--- config.mk ---
export PLATFORM = asap7
export DESIGN_NAME = inst_issue_buffer
export DESIGN_NICKNAME = d
export VERILOG_FILES = /design/src/rtl/inst_issue_buffer.sv
export SDC_FILE = /design/constraint.sdc
export NUM_CORES = 1
export LEC_CHECK = 0
export BUFFER_PORTS_ARGS = -buffer_cell BUFx2_ASAP7_75t_R
export CAP_MARGIN = 20
export CORE_MARGIN = 1.2
export CORE_UTILIZATION = 67
export CORNER = BC
export DETAILED_ROUTE_END_ITERATION = 10
export GPL_TIMING_DRIVEN = 0
export PLACE_DENSITY_LB_ADDON = 0.12
export SETUP_SLACK_MARGIN = 40.0
export SLEW_MARGIN = 25
export SYNTH_ARGS = -nofsm -noshare
export SYNTH_HDL_FRONTEND = slang
export SYNTH_SLANG_ARGS = --single-unit
export TNS_END_PERCENT = 1
--- constraint.sdc ---
# times in ps, capacitances in fF
create_clock -name clk -period 2050 [get_ports clk]
set_clock_uncertainty 5 [all_clocks]
set_input_delay 512.5 -clock clk [delete_from_list [all_inputs] [get_ports clk]]
set_output_delay 512.5 -clock clk [all_outputs]
set_load 2 [all_outputs]
--- src/rtl/inst_issue_buffer.sv ---
// inst_issue_buffer
//   Instruction queue between fetch and decode. Fetched instruction/PC pairs
//   are held in a circular buffer; the two oldest entries are presented to
//   decode. When INST_ISSUE_BUFFER_DUAL_ISSUE_EN is defined, both head entries
//   are pre-decoded and out1_valid flags whether the pair may issue together.
//   Without the macro the block is a single-issue skid FIFO: out1_valid is 0
//   and out_take=2 consumes a single entry.
//
// Ports
//   clk, reset         clock, asynchronous active-high reset
//   in_valid/in_ready  fetch handshake (in_ready = count < DEPTH)
//   in_inst, in_pc     instruction word and its address
//   flush              discard all contents; overrides write and take
//   out0_*             oldest entry (valid when count >= 1)
//   out1_*             second-oldest entry; out1_valid only when pairable
//   out_take           entries consumed by decode this cycle (0..2)
//   count              current occupancy
module inst_issue_buffer #(
    parameter int unsigned DEPTH = 8,
    parameter int unsigned CNT_W = $clog2(DEPTH) + 1
) (
    input  logic             clk,
    input  logic             reset,
    input  logic             in_valid,
    output logic             in_ready,
    input  logic [31:0]      in_inst,
    input  logic [31:0]      in_pc,
    input  logic             flush,
    output logic             out0_valid,
    output logic [31:0]      out0_inst,
    output logic [31:0]      out0_pc,
    output logic             out1_valid,
    output logic [31:0]      out1_inst,
    output logic [31:0]      out1_pc,
    input  logic [1:0]       out_take,
    output logic [CNT_W-1:0] count
);

    localparam int unsigned PTR_W = $clog2(DEPTH);

    logic [31:0]      inst_q [DEPTH];
    logic [31:0]      inst_d [DEPTH];
    logic [31:0]      pc_q   [DEPTH];
    logic [31:0]      pc_d   [DEPTH];
    logic [PTR_W-1:0] head_q, head_d;
    logic [PTR_W-1:0] tail_q, tail_d;
    logic [CNT_W-1:0] count_q, count_d;

    logic [PTR_W-1:0] head1;
    logic             pair_ok;
    logic [1:0]       avail;
    logic [1:0]       take_eff;
    logic             wr_en;

`ifdef INST_ISSUE_BUFFER_DUAL_ISSUE_EN
    // Control transfer: J, JAL, BEQ/BNE/BLEZ/BGTZ, REGIMM, JR/JALR.
    function automatic logic is_branch(input logic [5:0] op, input logic [5:0] fn);
        logic r;
        r = 1'b0;
        case (op)
            6'b000001, 6'b000010, 6'b000011,
            6'b000100, 6'b000101, 6'b000110, 6'b000111: r = 1'b1;
            6'b000000: r = (fn == 6'b001000) || (fn == 6'b001001);
            default:   r = 1'b0;
        endcase
        return r;
    endfunction

    // Destination register; 0 means no destination.
    function automatic logic [4:0] dest_of(input logic [5:0] op,
                                           input logic [4:0] rt,
                                           input logic [4:0] rd);
        logic [4:0] d;
        d = '0;
        if (op == 6'b000000)
            d = rd;
        else if (op == 6'b000011)
            d = 5'd31;
        else if (op == 6'b000001 && rt[4])
            d = 5'd31;
        else if (op[5:3] == 3'b001 || op[5:3] == 3'b100)
            d = rt;
        return d;
    endfunction

    // Coprocessor ops, SPECIAL2, CACHE and SPECIAL system/HI-LO ops must issue alone.
    function automatic logic is_serial(input logic [5:0] op, input logic [5:0] fn);
        logic r;
        r = 1'b0;
        case (op)
            6'b010000, 6'b010001, 6'b010011, 6'b011100, 6'b101111: r = 1'b1;
            6'b000000: begin
                case (fn)
                    6'b001100, 6'b001101, 6'b001111,
                    6'b010000, 6'b010001, 6'b010010, 6'b010011,
                    6'b011000, 6'b011001, 6'b011010, 6'b011011: r = 1'b1;
                    default: r = 1'b0;
                endcase
            end
            default: r = 1'b0;
        endcase
        return r;
    endfunction

    logic [31:0] s0, s1;
    logic [4:0]  dest0, dest1;
    logic        hazard;

    always_comb begin
        s0      = inst_q[head_q];
        s1      = inst_q[head1];
        dest0   = dest_of(s0[31:26], s0[20:16], s0[15:11]);
        dest1   = dest_of(s1[31:26], s1[20:16], s1[15:11]);
        hazard  = (dest0 != 5'd0) &&
                  ((dest0 == s1[25:21]) || (dest0 == s1[20:16]) || (dest0 == dest1));
        pair_ok = (count_q >= CNT_W'(2))
                  && !is_branch(s1[31:26], s1[5:0])
                  && !is_serial(s0[31:26], s0[5:0])
                  && !is_serial(s1[31:26], s1[5:0])
                  && !(s0[31] && s1[31])
                  && !hazard;
    end
`else
    assign pair_ok = 1'b0;
`endif

    assign head1      = head_q + PTR_W'(1);
    assign in_ready   = count_q < CNT_W'(DEPTH);
    assign out0_valid = count_q != '0;
    assign out1_valid = pair_ok;
    assign out0_inst  = inst_q[head_q];
    assign out0_pc    = pc_q[head_q];
    assign out1_inst  = inst_q[head1];
    assign out1_pc    = pc_q[head1];
    assign count      = count_q;

    // Take is clamped to what is actually presented, so take=2 with only
    // one valid slot (or single-issue build) consumes one entry.
    assign avail    = {1'b0, out0_valid} + {1'b0, out1_valid};
    assign take_eff = (out_take < avail) ? out_take : avail;
    assign wr_en    = in_valid & in_ready;

    always_comb begin
        inst_d  = inst_q;
        pc_d    = pc_q;
        head_d  = head_q;
        tail_d  = tail_q;
        count_d = count_q;
        if (flush) begin
            head_d  = '0;
            tail_d  = '0;
            count_d = '0;
        end else begin
            if (wr_en) begin
                inst_d[tail_q] = in_inst;
                pc_d[tail_q]   = in_pc;
                tail_d         = tail_q + PTR_W'(1);
            end
            head_d  = head_q + PTR_W'(take_eff);
            count_d = count_q + CNT_W'(wr_en) - CNT_W'(take_eff);
        end
    end

    always_ff @(posedge clk or posedge reset) begin
        if (reset) begin
            for (int unsigned i = 0; i < DEPTH; i++) begin
                inst_q[i] <= '0;
                pc_q[i]   <= '0;
            end
            head_q  <= '0;
            tail_q  <= '0;
            count_q <= '0;
        end else begin
            inst_q  <= inst_d;
            pc_q    <= pc_d;
            head_q  <= head_d;
            tail_q  <= tail_d;
            count_q <= count_d;
        end
    end

endmodule

--- asap7_excerpts/config.mk ---
# From asap7/config.mk (excerpt)
# A value set with ?= is a default, which the design's own settings replace.
export DONT_USE_CELLS          = *x1p*_ASAP7* *xp*_ASAP7*
export DONT_USE_CELLS          += SDF* ICG*
export IO_PLACER_H             ?= M4
export IO_PLACER_V             ?= M5
export PLACE_DENSITY ?= 0.60
export MIN_ROUTING_LAYER       ?= M2
export MIN_CLK_ROUTING_LAYER   ?= M4
export MAX_ROUTING_LAYER       ?= M7
--- asap7_excerpts/tech.lef ---
# From asap7/lef/asap7_tech_1x_201209.lef (excerpt)
LAYER M1
  TYPE ROUTING ;
  DIRECTION VERTICAL ;
  PITCH 0.036 ;
  WIDTH 0.018 ;
END M1
LAYER M2
  TYPE ROUTING ;
  DIRECTION HORIZONTAL ;
  WIDTH 0.018 ;
  PITCH 0.045 0.036 ;
END M2
LAYER M3
  TYPE ROUTING ;
  DIRECTION VERTICAL ;
  PITCH 0.036 ;
  WIDTH 0.018 ;
END M3
LAYER M4
  TYPE ROUTING ;
  DIRECTION HORIZONTAL ;
  PITCH 0.048 ;
  WIDTH 0.024 ;
END M4
LAYER M5
  TYPE ROUTING ;
  DIRECTION VERTICAL ;
  PITCH 0.048 ;
  WIDTH 0.024 ;
END M5
LAYER M6
  TYPE ROUTING ;
  DIRECTION HORIZONTAL ;
  PITCH 0.064 ;
  WIDTH 0.032 ;
END M6
LAYER M7
  TYPE ROUTING ;
  DIRECTION VERTICAL ;
  PITCH 0.064 ;
  WIDTH 0.032 ;
  TYPE ROUTING ;
  DIRECTION VERTICAL ;
END M7
# From asap7/lef/asap7sc7p5t_28_R_1x_220121a.lef (excerpt)
SITE asap7sc7p5t
  CLASS CORE ;
  SIZE 0.054 BY 0.270 ;
END asap7sc7p5t
--- asap7_excerpts/setRC.tcl ---
# From asap7/setRC.tcl (excerpt)
# kohm/um and fF/um, for estimates until the routed wires are extracted.
set_layer_rc -layer M2 -resistance 4.62311E-02 -capacitance 1.84542E-01
set_layer_rc -layer M3 -resistance 3.63251E-02 -capacitance 1.53955E-01
set_layer_rc -layer M4 -resistance 2.03083E-02 -capacitance 1.89434E-01
set_layer_rc -layer M5 -resistance 1.93005E-02 -capacitance 1.71593E-01
set_layer_rc -layer M6 -resistance 1.18619E-02 -capacitance 1.76146E-01
set_layer_rc -layer M7 -resistance 1.25311E-02 -capacitance 1.47030E-01
set_wire_rc -signal -resistance 3.23151E-02 -capacitance 1.73323E-01
set_wire_rc -clock -resistance 5.13971E-02 -capacitance 1.44549E-01
--- asap7_excerpts/cells.lib ---
/* An excerpt, not the whole library; the values are those that the flow read. Cells: for some kinds
   of gate, the type with the most total area after synthesis of the first run. Some cells of the
   worst setup path after synthesis of the first run are included. Delay tables are given for some
   arcs of that path, cut to the rows and columns near its slews and loads. Where several tables fit
   an arc's edges, the slowest sets its delay; tables that set no delay on this path are left out.
   Further tables are examples, with their first few index points only. Units and nominal
   conditions, the same in each file, are given once. Everything else is left out. */
/* asap7/lib/NLDM/asap7sc7p5t_AO_RVT_FF_nldm_211120.lib.gz */
library (asap7sc7p5t_AO_RVT_FF_nldm_211120) {
  delay_model : table_lookup;
  capacitive_load_unit (1,ff);
  leakage_power_unit : "1pW";
  time_unit : "1ps";
  voltage_unit : "1V";
  nom_temperature : 0;
  nom_voltage : 0.77;
  operating_conditions (PVT_0P77V_0C) {
    process : 1;
    temperature : 0;
    voltage : 0.77;
  }
  lu_table_template (delay_template_7x7_x1) {
    variable_1 : input_net_transition;
    variable_2 : total_output_net_capacitance;
  }
  cell (AO21x1_ASAP7_75t_R) {
    area : 0.08748;
    pin (Y) {
      direction : output;
      function : "(A1 * A2) + (B)";
      timing () {
        related_pin : "B";
        timing_sense : positive_unate;
        timing_type : combinational;
        when : "(!A1 * A2)";
        cell_fall (delay_template_7x7_x1) {
          index_1 ("5, 10");
          index_2 ("0.72, 1.44");
          values ( \
            "14.9859, 17.1689", \
            "16.1007, 18.2854" \
          );
        }
      }
    }
    pin (A1) {
      direction : input;
      capacitance : 0.620008;
    }
    pin (A2) {
      direction : input;
      capacitance : 0.634173;
    }
    pin (B) {
      direction : input;
      capacitance : 0.634463;
    }
  }
}
/* asap7/lib/NLDM/asap7sc7p5t_INVBUF_RVT_FF_nldm_220122.lib.gz */
library (asap7sc7p5t_INVBUF_RVT_FF_nldm_211120) {
  lu_table_template (delay_template_7x7_x1) {
    variable_1 : input_net_transition;
    variable_2 : total_output_net_capacitance;
  }
  cell (BUFx2_ASAP7_75t_R) {
    area : 0.0729;
    leakage_power () {
      value : 86.9786;
    }
    pin (Y) {
      direction : output;
      function : "A";
      timing () {
        related_pin : "A";
        timing_sense : positive_unate;
        timing_type : combinational;
        cell_fall (delay_template_7x7_x1) {
          index_1 ("10, 20, 40");
          index_2 ("1.44, 2.88, 5.76, 11.52, 23.04");
          values ( \
            "15.033, 17.2451, 21.0313, 27.9712, 41.4448", \
            "18.1586, 20.3794, 24.1683, 31.066, 44.5322", \
            "22.9131, 25.2633, 29.1814, 36.1697, 49.6531" \
          );
        }
      }
    }
    pin (A) {
      direction : input;
      capacitance : 0.577042;
    }
  }
  cell (INVx2_ASAP7_75t_R) {
    area : 0.05832;
    pin (Y) {
      direction : output;
      function : "!A";
      timing () {
        related_pin : "A";
        timing_sense : negative_unate;
        timing_type : combinational;
        cell_fall (delay_template_7x7_x1) {
          index_1 ("40, 80, 160");
          index_2 ("5.76, 11.52, 23.04");
          values ( \
            "18.3764, 26.9845, 40.8532", \
            "23.5895, 35.3561, 52.8341", \
            "30.0078, 45.5245, 69.041" \
          );
        }
      }
    }
    pin (A) {
      direction : input;
      capacitance : 1.32045;
    }
  }
}
/* asap7/lib/NLDM/asap7sc7p5t_OA_RVT_FF_nldm_211120.lib.gz */
library (asap7sc7p5t_OA_RVT_FF_nldm_211120) {
  lu_table_template (delay_template_7x7_x1) {
    variable_1 : input_net_transition;
    variable_2 : total_output_net_capacitance;
  }
  cell (OA211x2_ASAP7_75t_R) {
    area : 0.11664;
    pin (Y) {
      direction : output;
      function : "(A1 * B * C) + (A2 * B * C)";
      timing () {
        related_pin : "C";
        timing_sense : positive_unate;
        timing_type : combinational;
        when : "(A1 * A2 * B)";
        cell_fall (delay_template_7x7_x1) {
          index_1 ("5, 10, 20, 40");
          index_2 ("1.44, 2.88, 5.76");
          values ( \
            "27.1437, 30.0481, 34.6625", \
            "28.6706, 31.5883, 36.2155", \
            "31.9513, 34.8739, 39.486", \
            "39.046, 41.9706, 46.5695" \
          );
        }
      }
    }
    pin (A1) {
      direction : input;
      capacitance : 0.541166;
    }
    pin (A2) {
      direction : input;
      capacitance : 0.570419;
    }
    pin (B) {
      direction : input;
      capacitance : 0.437017;
    }
    pin (C) {
      direction : input;
      capacitance : 0.447261;
    }
  }
  cell (OA21x2_ASAP7_75t_R) {
    area : 0.10206;
    leakage_power () {
      value : 118.393;
    }
    pin (Y) {
      direction : output;
      function : "(A1 * B) + (A2 * B)";
    }
    pin (A1) {
      direction : input;
      capacitance : 0.618357;
    }
    pin (A2) {
      direction : input;
      capacitance : 0.64849;
    }
    pin (B) {
      direction : input;
      capacitance : 0.636321;
    }
  }
}
/* asap7/lib/NLDM/asap7sc7p5t_SIMPLE_RVT_FF_nldm_211120.lib.gz */
library (asap7sc7p5t_SIMPLE_RVT_FF_nldm_250407) {
  power_lut_template (power_template_7x7) {
    variable_1 : input_transition_time;
    variable_2 : total_output_net_capacitance;
  }
  cell (NAND2x1_ASAP7_75t_R) {
    area : 0.08748;
    cell_leakage_power : 73.0228;
    leakage_power () {
      value : 73.0228;
    }
    pin (Y) {
      direction : output;
      function : "(!A) + (!B)";
      internal_power () {
        related_pin : "B";
        rise_power (power_template_7x7) {
          index_1 ("5, 10");
          index_2 ("0.72, 1.44");
          values ( \
            "0.258992, 0.283162", \
            "0.236216, 0.257186" \
          );
        }
      }
    }
    pin (A) {
      direction : input;
      capacitance : 1.07898;
    }
    pin (B) {
      direction : input;
      capacitance : 1.08055;
    }
  }
}
/* asap7/lib/NLDM/asap7sc7p5t_SEQ_RVT_FF_nldm_220123.lib */
library (asap7sc7p5t_SEQ_RVT_FF_nldm_220123) {
  lu_table_template (delay_template_7x7) {
    variable_1 : input_net_transition;
    variable_2 : total_output_net_capacitance;
  }
  power_lut_template (passive_power_template_7x1) {
    variable_1 : input_transition_time;
  }
  cell (DFFASRHQNx1_ASAP7_75t_R) {
    area : 0.37908;
    leakage_power () {
      value : 190.671;
    }
    pin (QN) {
      direction : output;
      function : "IQN";
      timing () {
        related_pin : "CLK";
        timing_sense : non_unate;
        timing_type : rising_edge;
        cell_rise (delay_template_7x7) {
          index_1 ("5, 10, 20");
          index_2 ("1.44, 2.88, 5.76");
          values ( \
            "40.4758, 46.3054, 55.9834", \
            "42.001, 47.8334, 57.5094", \
            "44.7092, 50.5411, 60.2201" \
          );
        }
      }
    }
    pin (CLK) {
      direction : input;
      capacitance : 0.503152;
      internal_power () {
        when : "(!D * !RESETN * !SETN * !QN)";
        rise_power (passive_power_template_7x1) {
          index_1 ("5, 10");
          values ( \
            "0.3345, 0.32966" \
          );
        }
      }
    }
    pin (D) {
      direction : input;
      capacitance : 0.623429;
    }
    pin (RESETN) {
      direction : input;
      capacitance : 0.802909;
    }
    pin (SETN) {
      direction : input;
      capacitance : 1.16446;
    }
    ff (IQN,IQNN) {
      clear : "!SETN";
      clocked_on : "CLK";
      next_state : "!D";
      preset : "!RESETN";
    }
  }
}
## The excerpt's cells in the synthesized netlist of the first run

Instances and area:

| library cell | number | area of all instances (µm²) |
|---|---|---|
| DFFASRHQNx1 | 522 | 197.880 |
| NAND2x1 | 820 | 71.734 |
| OA21x2 | 635 | 64.808 |
| OA211x2 | 321 | 37.441 |
| BUFx2 | 218 | 15.892 |
| AO21x1 | 80 | 6.998 |
| INVx2 | 2 | 0.117 |
| other types (20) | 702 | 51.803 |
| all cells | 3300 | 446.673 |

## Worst setup path after synthesis of the first run, arc by arc

OpenSTA, ideal clock, no wires.

| launch | value |
|---|---|
| path kind | register to output |
| launch clock arrival | 0.0 ps |

Arc by arc:

| library cell | timing arc | edges | input slew (ps) | load (fF) | cell delay (ps) | arrival at the output (ps) |
|---|---|---|---|---|---|---|
| DFFASRHQNx1 | CLK->QN | rise->rise | 0.0 | 5.36 | 53.1 | 53.1 |
| INVx2 | A->Y | rise->fall | 41.6 | 5.77 | 18.6 | 71.7 |
| BUFx2 | A->Y | fall->fall | 23.1 | 5.77 | 25.0 | 96.7 |
| BUFx2 | A->Y | fall->fall | 17.6 | 4.39 | 21.6 | 118.3 |
| OA211x2 | C->Y | fall->fall | 14.2 | 0.63 | 28.4 | 146.7 |
| AO21x1 | B->Y | fall->fall | 9.2 | 1.30 | 17.7 | 164.3 |
| OA21x2 | A2->Y | fall->fall | 10.1 | 2.00 | 19.3 | 183.6 |

| end of the path | value |
|---|---|
| data arrival time | 183.6 ps |
| required time | 1532.5 ps |
| slack | 1348.9 ps |

==> results of run 1 <==
-- layout make-up --
cell class | instances | share of cell area (%)
buffer | 272 | 4.08
clock buffer | 37 | 2.02
clock inverter | 12 | 0.259
inverter | 324 | 2.81
multi-input combinational | 2180 | 42.2
sequential | 522 | 39.1
tap | 238 | 1.37
tie | 523 | 4.52
timing repair buffer | 214 | 3.67
-- report_power, final --
group / total, mW / internal, mW / switching (mW)
Combinational: 1.01 / 0.524 / 0.486
Clock: 0.286 / 0.145 / 0.141
Sequential: 0.510 / 0.442 / 0.0680
Total: 1.81 / 1.11 / 0.695
-- worst max-delay path, delay by kind of cell (launching register included) --
family / cells / cell delay (ps)
flops: 1 / 76
compound gates: 3 / 74
buf+inv: 4 / 126
-- routing by layer --
metal	up-vias	global-route usage, %
M7	-	0
M6	0	0
M5	12	3.62
M4	338	5.98
M3	3802	38.5
M2	19071	42.1
M1	11969	-
-- stage by stage --
| step | total power, mW | area (um2) | hold slack (ps) | worst slack (ps) |
|---|---|---|---|---|
| floorplan | 1.30 | 469 | 40.8 | 527 |
| global placement | 1.54 | 491 | 41.5 | 201 |
| detailed placement | 1.51 | 495 | 41.6 | 1249 |
| CTS | 1.79 | 507 | 42.2 | 1166 |
| global route | 1.85 | 507 | 42.9 | 1158 |
| finish | 1.81 | 507 | 42.1 | 1159 |
-- worst paths after layout --
path / start / endpoint / slack [ps]
min in group asynchronous: reset / inst_q[12] / 444
min: pc_q[136] / pc_q[136] / 42
max: head_q[2] / out1_pc[1] / 1159
max reg2reg: count[3] / inst_q[17] / 1796
min reg2reg: pc_q[136] / pc_q[136] / 42
max in group asynchronous: reset / pc_q[144] / 1351
-- Yosys cell counts (all sizes together) --
cell	instances	area share [%]
OR3	127	2.5
OR2	50	0.98
OA21	635	15
TIEHI	1	0.0098
TIELO	1	0.0098
BUF	272	4.6
NOR2	2	0.039
INV	324	3.2
NOR3	2	0.072
AO32	6	0.16
FA	1	0.046
XNOR2	7	0.25
NAND2	820	16
OA22	8	0.26
AND4	2	0.046
AO21	80	1.6
OR5	9	0.24
AND2	22	0.43
AOI21	26	0.68
AOI211	7	0.27
DFFASRHQN	522	44
OAI21	49	1.3
AND3	6	0.12
OA211	321	8.4
-- sequential cells by signal, indices dropped and copies added, names as in the netlist --
register / count
tail_q: 3
head_q: 3
inst_q: 256
pc_q: 256
count: 4
-- kinds of logic (layout without fill, tap and decap cells) --
family	count (synthesis)	in the layout
other cells	2	523
compound gates	1132	1132
simple gates	1040	1040
xor+xnor	7	7
buf+inv	596	859
flops	522	522
fa+ha+maj	1	1
==> impl_metrics.py, run 1 <==
metrics = {
    "clock_network": {
        "postCtsSetupBuffers": 0,
        "cts_sinks": 522,
        "cts_inserted_buffers": 27,
        "cts_max_level": 1,
        "ctsResizeCount": 0,
        "cts_root_buf": "BUFx8",
        "holdBufCountCts": 0,
        "clockBufferDepth": 3,
        "clk_pin_slew_worst_paths_ps": 18,
        "clk_latency_ps": 78,
        "cts_tree": "done",
    },
    "worst_setup_path": {
        "path_common_cell": "BUFx2",
        "cp.arrival_ps": 374,
        "slowest_stage": "DFFASRHQNx1",
        "max_stage_delay_ps": 76,
        "crit_path_end_kind": "output port",
        "setup.worst_path.class": "reg -> out",
        "worstPathRequired_ps": 1533,
        "path_cells": "INVx2 > BUFx2 > BUFx2 > OA211x2 > AO21x1 > OA21x2 > BUFx2",
        "rr_worst_depth": 6,
        "worstSetupStartpointType": "flop",
        "critPathMaxFanout": 10,
    },
    "route": {
        "dr_wl_m3_um": 6240,
        "routed_wl_um": 12600,
        "route.detailed.drc": 0,
        "drtIter0Drc": 969,
        "vias": 35192,
        "post_drt_wl_per_cell_um": 2.91,
        "ant_nets": 0,
        "wl_m4_um": 2420,
        "m2_length_um": 3500,
        "highest_layer": "M6",
        "first_pass_iters": 4,
        "viasPerCell": 8.14,
    },
    "run": {
        "drv_cap": 0,
    },
    "yosys": {
        "synth_xor_area_share_pct": 0.251,
        "ys_seq_elements": 522,
        "synth_area_um2": 447,
        "synth_cell_type_count": 27,
        "synth-compound-area-share_pct": 27.1,
        "synthAdderAreaFrac_pct": 0.0457,
        "synthCells": 3300,
        "synth_area_per_cell_um2": 0.135,
        "synthSimpleGateAreaFrac_pct": 20.5,
        "yosys_warnings": 1,
        "seq_area_frac_synth_pct": 44.3,
        "synth_comb_area_leader": "compound AO/OA/AOI/OAI gates",
    },
    "timing": {
        "rsz0062_at_grt": "false",
        "tns_ps": 0,
        "min_period_ps": 891,
        "final-hold-violation-count": 0,
        "setup_viol": 0,
        "worst_pin_slew_ps": 109,
        "drv_slew": 0,
        "fmax_mhz": 1120,
        "fin_crit_sh_pct": 43.5,
        "slew_headroom_pct": 65.9,
    },
    "layout": {
        "final_cells": 4322,
        "mostFrequentLayoutCells": "NAND2x1, OA21x2, DFFASRHQNx1, TIEHIx1, BUFx2",
        "antenna_cells_inserted": 0,
        "layout.nets": 4135,
        "seq_area_um2": 198,
        "layout-drive-gt1-share_pct": 38.7,
        "multi_input_area_um2": 214,
        "n_fill_cell": 3612,
        "final_common_cell": "NAND2x1",
        "final_util_pct": 76.7,
        "syn2layout_area_growth_pct": 13.4,
    },
    "worst_hold_path": {
        "whs_path_depth": 2,
        "holdCritPathClass": "reg -> reg",
    },
    "global_route": {
        "grt_util_all_layers_pct": 18.4,
        "grt_pass1_wl_um": 18200,
        "overflow": 0,
        "grt_max_degree": 47,
        "grt_pass1_vias": 30488,
    },
    "floorplan": {
        "die_x_um": 28.2,
        "die_h_um": 28.2,
        "io_pins": 205,
        "dieArea_um2": 796,
        "std_cell_rows": 95,
        "initial_core_util_pct": 67.6,
        "placeableCoreArea_um2": 661,
    },
    "outcome": {
        "status": "complete, no violations",
    },
    "placed_design": {
        "portBuffers": 202,
        "dp_hpwl_um": 8890,
        "dpl.cell_count": 4273,
        "gp_congestion": 0.623,
    },
    "power": {
        "ir_worst_vdd_v": 0.00153,
        "static-leakage-power_nw": 307,
        "p_per_area_nw_per_um2": 3570,
    },
}
(Power assumes the default switching activity.)
==> run 2: changes to the inputs <==
Settings changed: CORE_UTILIZATION 67 to 56.
Clock period 2050 ps to 750 ps, I/O delays scaled along.
==> run 2 against run 1 <==
  * Final area barely moved
  * Critical path depth did not move
  * Combinational power rose to 2.7 times the previous value
  * First-iteration DRC count fell by 3.8%
  * Final cell count rose by 0.51%
  * Die area rose by 18%
  * Sequential power rose to 2.7 times the previous value
  * Count of clock-buffer cells in the layout rose by 2
  * Power rose to 2.8 times the previous value
  * Worst setup slack got worse by 980 ps
==> impl_metrics.py, run 2 (synthesis results as in run 1) <==
metrics = {
    "outcome": {
        "status": "complete, no violations",
    },
    "worst_setup_path": {
        "cp_num_buf_inv": 4,
        "crit_path_end_kind": "output port",
        "worstSetupStartpointType": "flop",
        "critPathMaxFanout": 10,
        "path_cells": "INVx2 > BUFx2 > BUFx2 > OA211x2 > AO21x1 > OA21x2 > BUFx2",
        "worstPathRequired_ps": 558,
        "cp.arrival_ps": 383,
        "setup.worst_path.class": "reg -> out",
        "path_delay_family": "buffers and inverters",
        "max_stage_delay_ps": 80,
        "slowest_stage": "DFFASRHQNx1",
        "path_common_cell": "BUFx2",
    },
    "route": {
        "viasPerCell": 8.05,
        "route.detailed.drc": 0,
        "routed_wl_um": 13000,
        "post_drt_wl_per_cell_um": 2.99,
        "drtIter0Drc": 932,
        "ant_nets": 0,
        "vias": 34966,
        "first_pass_iters": 4,
    },
    "timing": {
        "tns_ps": 0,
        "setup_viol": 0,
        "drv_slew": 0,
        "whs_ps": 42.1,
        "fmax_mhz": 1740,
        "setup_ws_ps": 174,
        "slew_headroom_pct": 45.5,
        "worst_pin_slew_ps": 175,
        "min_period_ps": 576,
        "final-hold-violation-count": 0,
        "fin_crit_sh_pct": 76.8,
        "rsz0062_at_grt": "false",
    },
    "clock_network": {
        "clk_pin_slew_worst_paths_ps": 16,
        "cts_sinks": 522,
        "holdBufCountCts": 0,
        "cts_tree": "done",
        "clockBufferDepth": 3,
        "cts_max_level": 1,
        "cts_inserted_buffers": 29,
        "ctsResizeCount": 0,
        "clk_latency_ps": 81,
        "postCtsSetupBuffers": 0,
        "cts_root_buf": "BUFx8",
    },
    "layout": {
        "final_util_pct": 64.0,
        "n_fill_cell": 4551,
        "layout.nets": 4132,
        "antenna_cells_inserted": 0,
        "mostFrequentLayoutCells": "NAND2x1, OA21x2, DFFASRHQNx1, TIEHIx1, BUFx2",
        "final_common_cell": "NAND2x1",
        "final_area_um2": 506,
        "final_cells": 4344,
        "syn2layout_area_growth_pct": 13.4,
        "layout-drive-gt1-share_pct": 38.7,
    },
    "power": {
        "p_int_mw": 3.07,
        "power.switching_mw": 1.92,
        "p_per_area_nw_per_um2": 9840,
        "p_total_mw": 4.98,
        "switching_share_pct": 38.5,
        "ir_worst_vdd_v": 0.00364,
        "p_seq_share_pct": 28.0,
        "power.share.combinational_pct": 55.5,
        "static-leakage-power_nw": 306,
        "clkPwrFrac_pct": 16.5,
    },
    "floorplan": {
        "io_pins": 205,
        "std_cell_rows": 104,
        "die_h_um": 30.6,
        "initial_core_util_pct": 56.4,
        "placeableCoreArea_um2": 792,
        "dieArea_um2": 939,
        "die_x_um": 30.6,
    },
    "worst_hold_path": {
        "holdCritPathClass": "reg -> reg",
    },
    "global_route": {
        "grt_pass1_wl_um": 18600,
        "grt_util_all_layers_pct": 16.2,
        "grt_max_degree": 81,
        "grt_pass1_vias": 29918,
        "overflow": 0,
    },
    "placed_design": {
        "dpl.cell_count": 4291,
        "portBuffers": 202,
        "place_ws_ps": 270,
        "gp_congestion": 0.628,
        "dp_hpwl_um": 9120,
        "placed_area_um2": 494,
    },
    "run": {
        "drv_cap": 0,
    },
}
## run 2: cell count changes in the layout (fill, tap and decap cells not counted), sizes merged
cell  previous run  this run
BUF            523       520
INV            335       337
## run 2: worst paths after layout
kind | start | to | slack (ps) | depth (start not counted)
worst max-delay path | head_q[2] | out1_pc[4] | 174 | 7
worst min-delay path | pc_q[144] | pc_q[144] | 42 | 2
worst max register to register | head_q[2] | head_q[2] | 491 | 4
worst min register to register | pc_q[144] | pc_q[144] | 42 | 2
max in group asynchronous | reset | pc_q[206] | 419 | 4
min in group asynchronous | reset | inst_q[80] | 109 | 2
## run 2: final cells by class
| type | count | area (um2) | share of cell area [%] |
|---|---|---|---|
| Clock inverter | 14 | 1.47 | 0.291 |
| Inverter | 324 | 14.3 | 2.82 |
| Tap cell | 261 | 7.61 | 1.50 |
| Timing Repair Buffer | 209 | 17.0 | 3.35 |
| Clock buffer | 39 | 10.9 | 2.14 |
| Tie cell | 523 | 22.9 | 4.52 |
| Multi-Input combinational cell | 2180 | 214 | 42.2 |
| Sequential cell | 522 | 198 | 39.1 |
| Buffer | 272 | 20.7 | 4.08 |
## run 2: layer usage
| metal | wire length, um | track usage (%) |
|---|---|---|
| M6 | 2 | 0 |
| M2 | 4100 | 37.4 |
| M4 | 2060 | 5.02 |
| M7 | 0 | 0 |
| M5 | 343 | 2.51 |
| M3 | 6470 | 34.4 |
## run 2: worst register-to-register path: cells and delay by family (launching register included)
| family | cells | stage delay (ps) |
|---|---|---|
| buf+inv | 3 | 135 |
| flops | 1 | 79 |
| compound gates | 1 | 29 |
## run 2: power by group through the flow
stage / Combinational [mW] / Sequential (mW) / Clock, mW
floorplan: 2.10 / 1.43 / 0
global placement: 2.72 / 1.47 / 0
detailed placement: 2.74 / 1.41 / 0
CTS: 2.75 / 1.39 / 0.818
finish: 2.77 / 1.40 / 0.820
global route: 2.85 / 1.40 / 0.847
==> run 3: changes to the inputs <==
Clock period 750 ps to 490 ps, I/O delays scaled along.
==> run 3 against run 2 <==
  * Global-route usage about the same
  * Clock power increased by 50%
  * Via count increased by 0.23%
  * Final cell count about the same
  * Sequential power increased by 52%
  * Non-clock buffer count increased by 2
  * Critical path depth unchanged
  * Die area unchanged
  * Sequential share of layout area about the same
  * Flip-flop and latch count unchanged
  * Largest power group unchanged
==> impl_metrics.py, run 3 (synthesis results as in run 1) <==
metrics = {
    "worst_setup_path": {
        "max_stage_delay_ps": 53,
        "path_delay_family": "buffers and inverters",
        "path_common_cell": "BUFx2",
        "path_cells": "INVx3 > BUFx2 > XNOR2x2 > BUFx2 > AOI211x1 > AOI21x1 > BUFx2",
        "worstPathRequired_ps": 363,
        "cp_num_buf_inv": 4,
        "worstSetupStartpointType": "flop",
        "critPathMaxFanout": 10,
        "slowest_stage": "DFFASRHQNx1",
        "cp.arrival_ps": 318,
        "setup.worst_path.class": "reg -> out",
        "crit_path_end_kind": "output port",
    },
    "route": {
        "first_pass_iters": 4,
        "dr_wl_m3_um": 6420,
        "post_drt_wl_per_cell_um": 2.99,
        "routed_wl_um": 13000,
        "vias": 35048,
        "viasPerCell": 8.07,
        "wl_m4_um": 2090,
        "m2_length_um": 4120,
        "ant_nets": 0,
        "drtIter0Drc": 939,
        "route.detailed.drc": 0,
    },
    "floorplan": {
        "die_h_um": 30.6,
        "io_pins": 205,
        "dieArea_um2": 939,
        "std_cell_rows": 104,
        "placeableCoreArea_um2": 792,
        "die_x_um": 30.6,
        "initial_core_util_pct": 56.4,
    },
    "power": {
        "p_int_mw": 4.69,
        "power.switching_mw": 2.92,
        "static-leakage-power_nw": 306,
        "power.share.combinational_pct": 55.8,
        "p_per_area_nw_per_um2": 15000,
        "clkPwrFrac_pct": 16.2,
        "ir_worst_vdd_v": 0.00644,
        "p_seq_share_pct": 28.0,
        "switching_share_pct": 38.4,
        "p_total_mw": 7.61,
    },
    "timing": {
        "setup_viol": 0,
        "final-hold-violation-count": 0,
        "worst_pin_slew_ps": 227,
        "min_period_ps": 446,
        "whs_ps": 41.8,
        "fin_crit_sh_pct": 91.0,
        "tns_ps": 0,
        "setup_ws_ps": 44.2,
        "fmax_mhz": 2240,
        "rsz0062_at_grt": "true",
        "slew_headroom_pct": 29.1,
        "drv_slew": 0,
    },
    "clock_network": {
        "cts_sinks": 522,
        "clockBufferDepth": 3,
        "clk_pin_slew_worst_paths_ps": 16,
        "clk_latency_ps": 79,
        "cts_tree": "done",
        "cts_root_buf": "BUFx8",
        "holdBufCountCts": 0,
        "cts_max_level": 1,
        "cts_inserted_buffers": 28,
    },
    "layout": {
        "layout.nets": 4133,
        "antenna_cells_inserted": 0,
        "final_util_pct": 64.0,
        "layout-drive-gt1-share_pct": 38.7,
        "final_cells": 4345,
        "mostFrequentLayoutCells": "NAND2x1, OA21x2, DFFASRHQNx1, TIEHIx1, BUFx2",
        "final_area_um2": 507,
        "n_fill_cell": 4567,
        "final_common_cell": "NAND2x1",
        "syn2layout_area_growth_pct": 13.4,
    },
    "placed_design": {
        "place_ws_ps": 73.9,
        "dpl.cell_count": 4289,
        "portBuffers": 202,
        "placed_area_um2": 494,
        "dp_hpwl_um": 9110,
        "gp_congestion": 0.629,
    },
    "global_route": {
        "overflow": 0,
        "grt_pass1_wl_um": 18600,
        "grt_pass1_vias": 29727,
        "grt_max_degree": 108,
        "grt_util_all_layers_pct": 16.2,
    },
    "outcome": {
        "status": "complete, no violations",
    },
    "run": {
        "drv_cap": 0,
    },
    "worst_hold_path": {
        "holdCritPathClass": "reg -> reg",
    },
}
run 3: cell types whose count changed in the layout (fill, tap and decap cells not counted), sizes merged:
cell / change
INV: -4
BUF: +5
run 3: layer usage:
layer	global-route usage, %	part of all wire, %
M2	38.0	32
M3	34.3	49
M4	4.28	16
M5	2.70	2.9
M6	0	0.038
M7	0	0
run 3: power by group through the flow:
stage               Clock (mW)  Sequential [mW]  Combinational (mW)
finish                    1.23             2.13                4.25
global route              1.27             2.14                4.38
CTS                       1.23             2.13                4.22
detailed placement           0             2.17                4.20
global placement             0             2.21                4.17
floorplan                    0             2.16                3.21
run 3: layout make-up:
| cell class | count | area [um2] | area share, % |
|---|---|---|---|
| Timing Repair Buffer | 211 | 17.3 | 3.41 |
| Buffer | 272 | 20.8 | 4.10 |
| Multi-Input combinational cell | 2180 | 214 | 42.2 |
| Tap cell | 261 | 7.61 | 1.50 |
| Inverter | 324 | 14.4 | 2.84 |
| Sequential cell | 522 | 198 | 39.1 |
| Tie cell | 523 | 22.9 | 4.51 |
| Clock inverter | 10 | 1.08 | 0.213 |
| Clock buffer | 42 | 11.0 | 2.16 |
run 3: worst paths after layout:
kind,endpoint,start,depth (start not counted),slack [ps]
setup / recovery,out1_pc[19],head_q[2],7,44
hold / removal,inst_q[129],inst_q[129],2,42
setup reg to reg,pc_q[67],count[3],5,232
hold reg to reg,inst_q[129],inst_q[129],2,42
max in group asynchronous,pc_q[143],reset,5,228
min in group asynchronous,inst_q[80],reset,2,47
run 3: timing repair:
action,CTS,global route
setup buffers,2,0
gates resized for setup,2,4
setup endpoints to repair,128,107
run 3: worst register-to-register path: stages, from the launching register on:
cell,delay (ps)
DFFASRHQNx1,56
NAND2x1,37
OR5x1,34
BUFx2,35
BUFx2,45
OA21x2,25
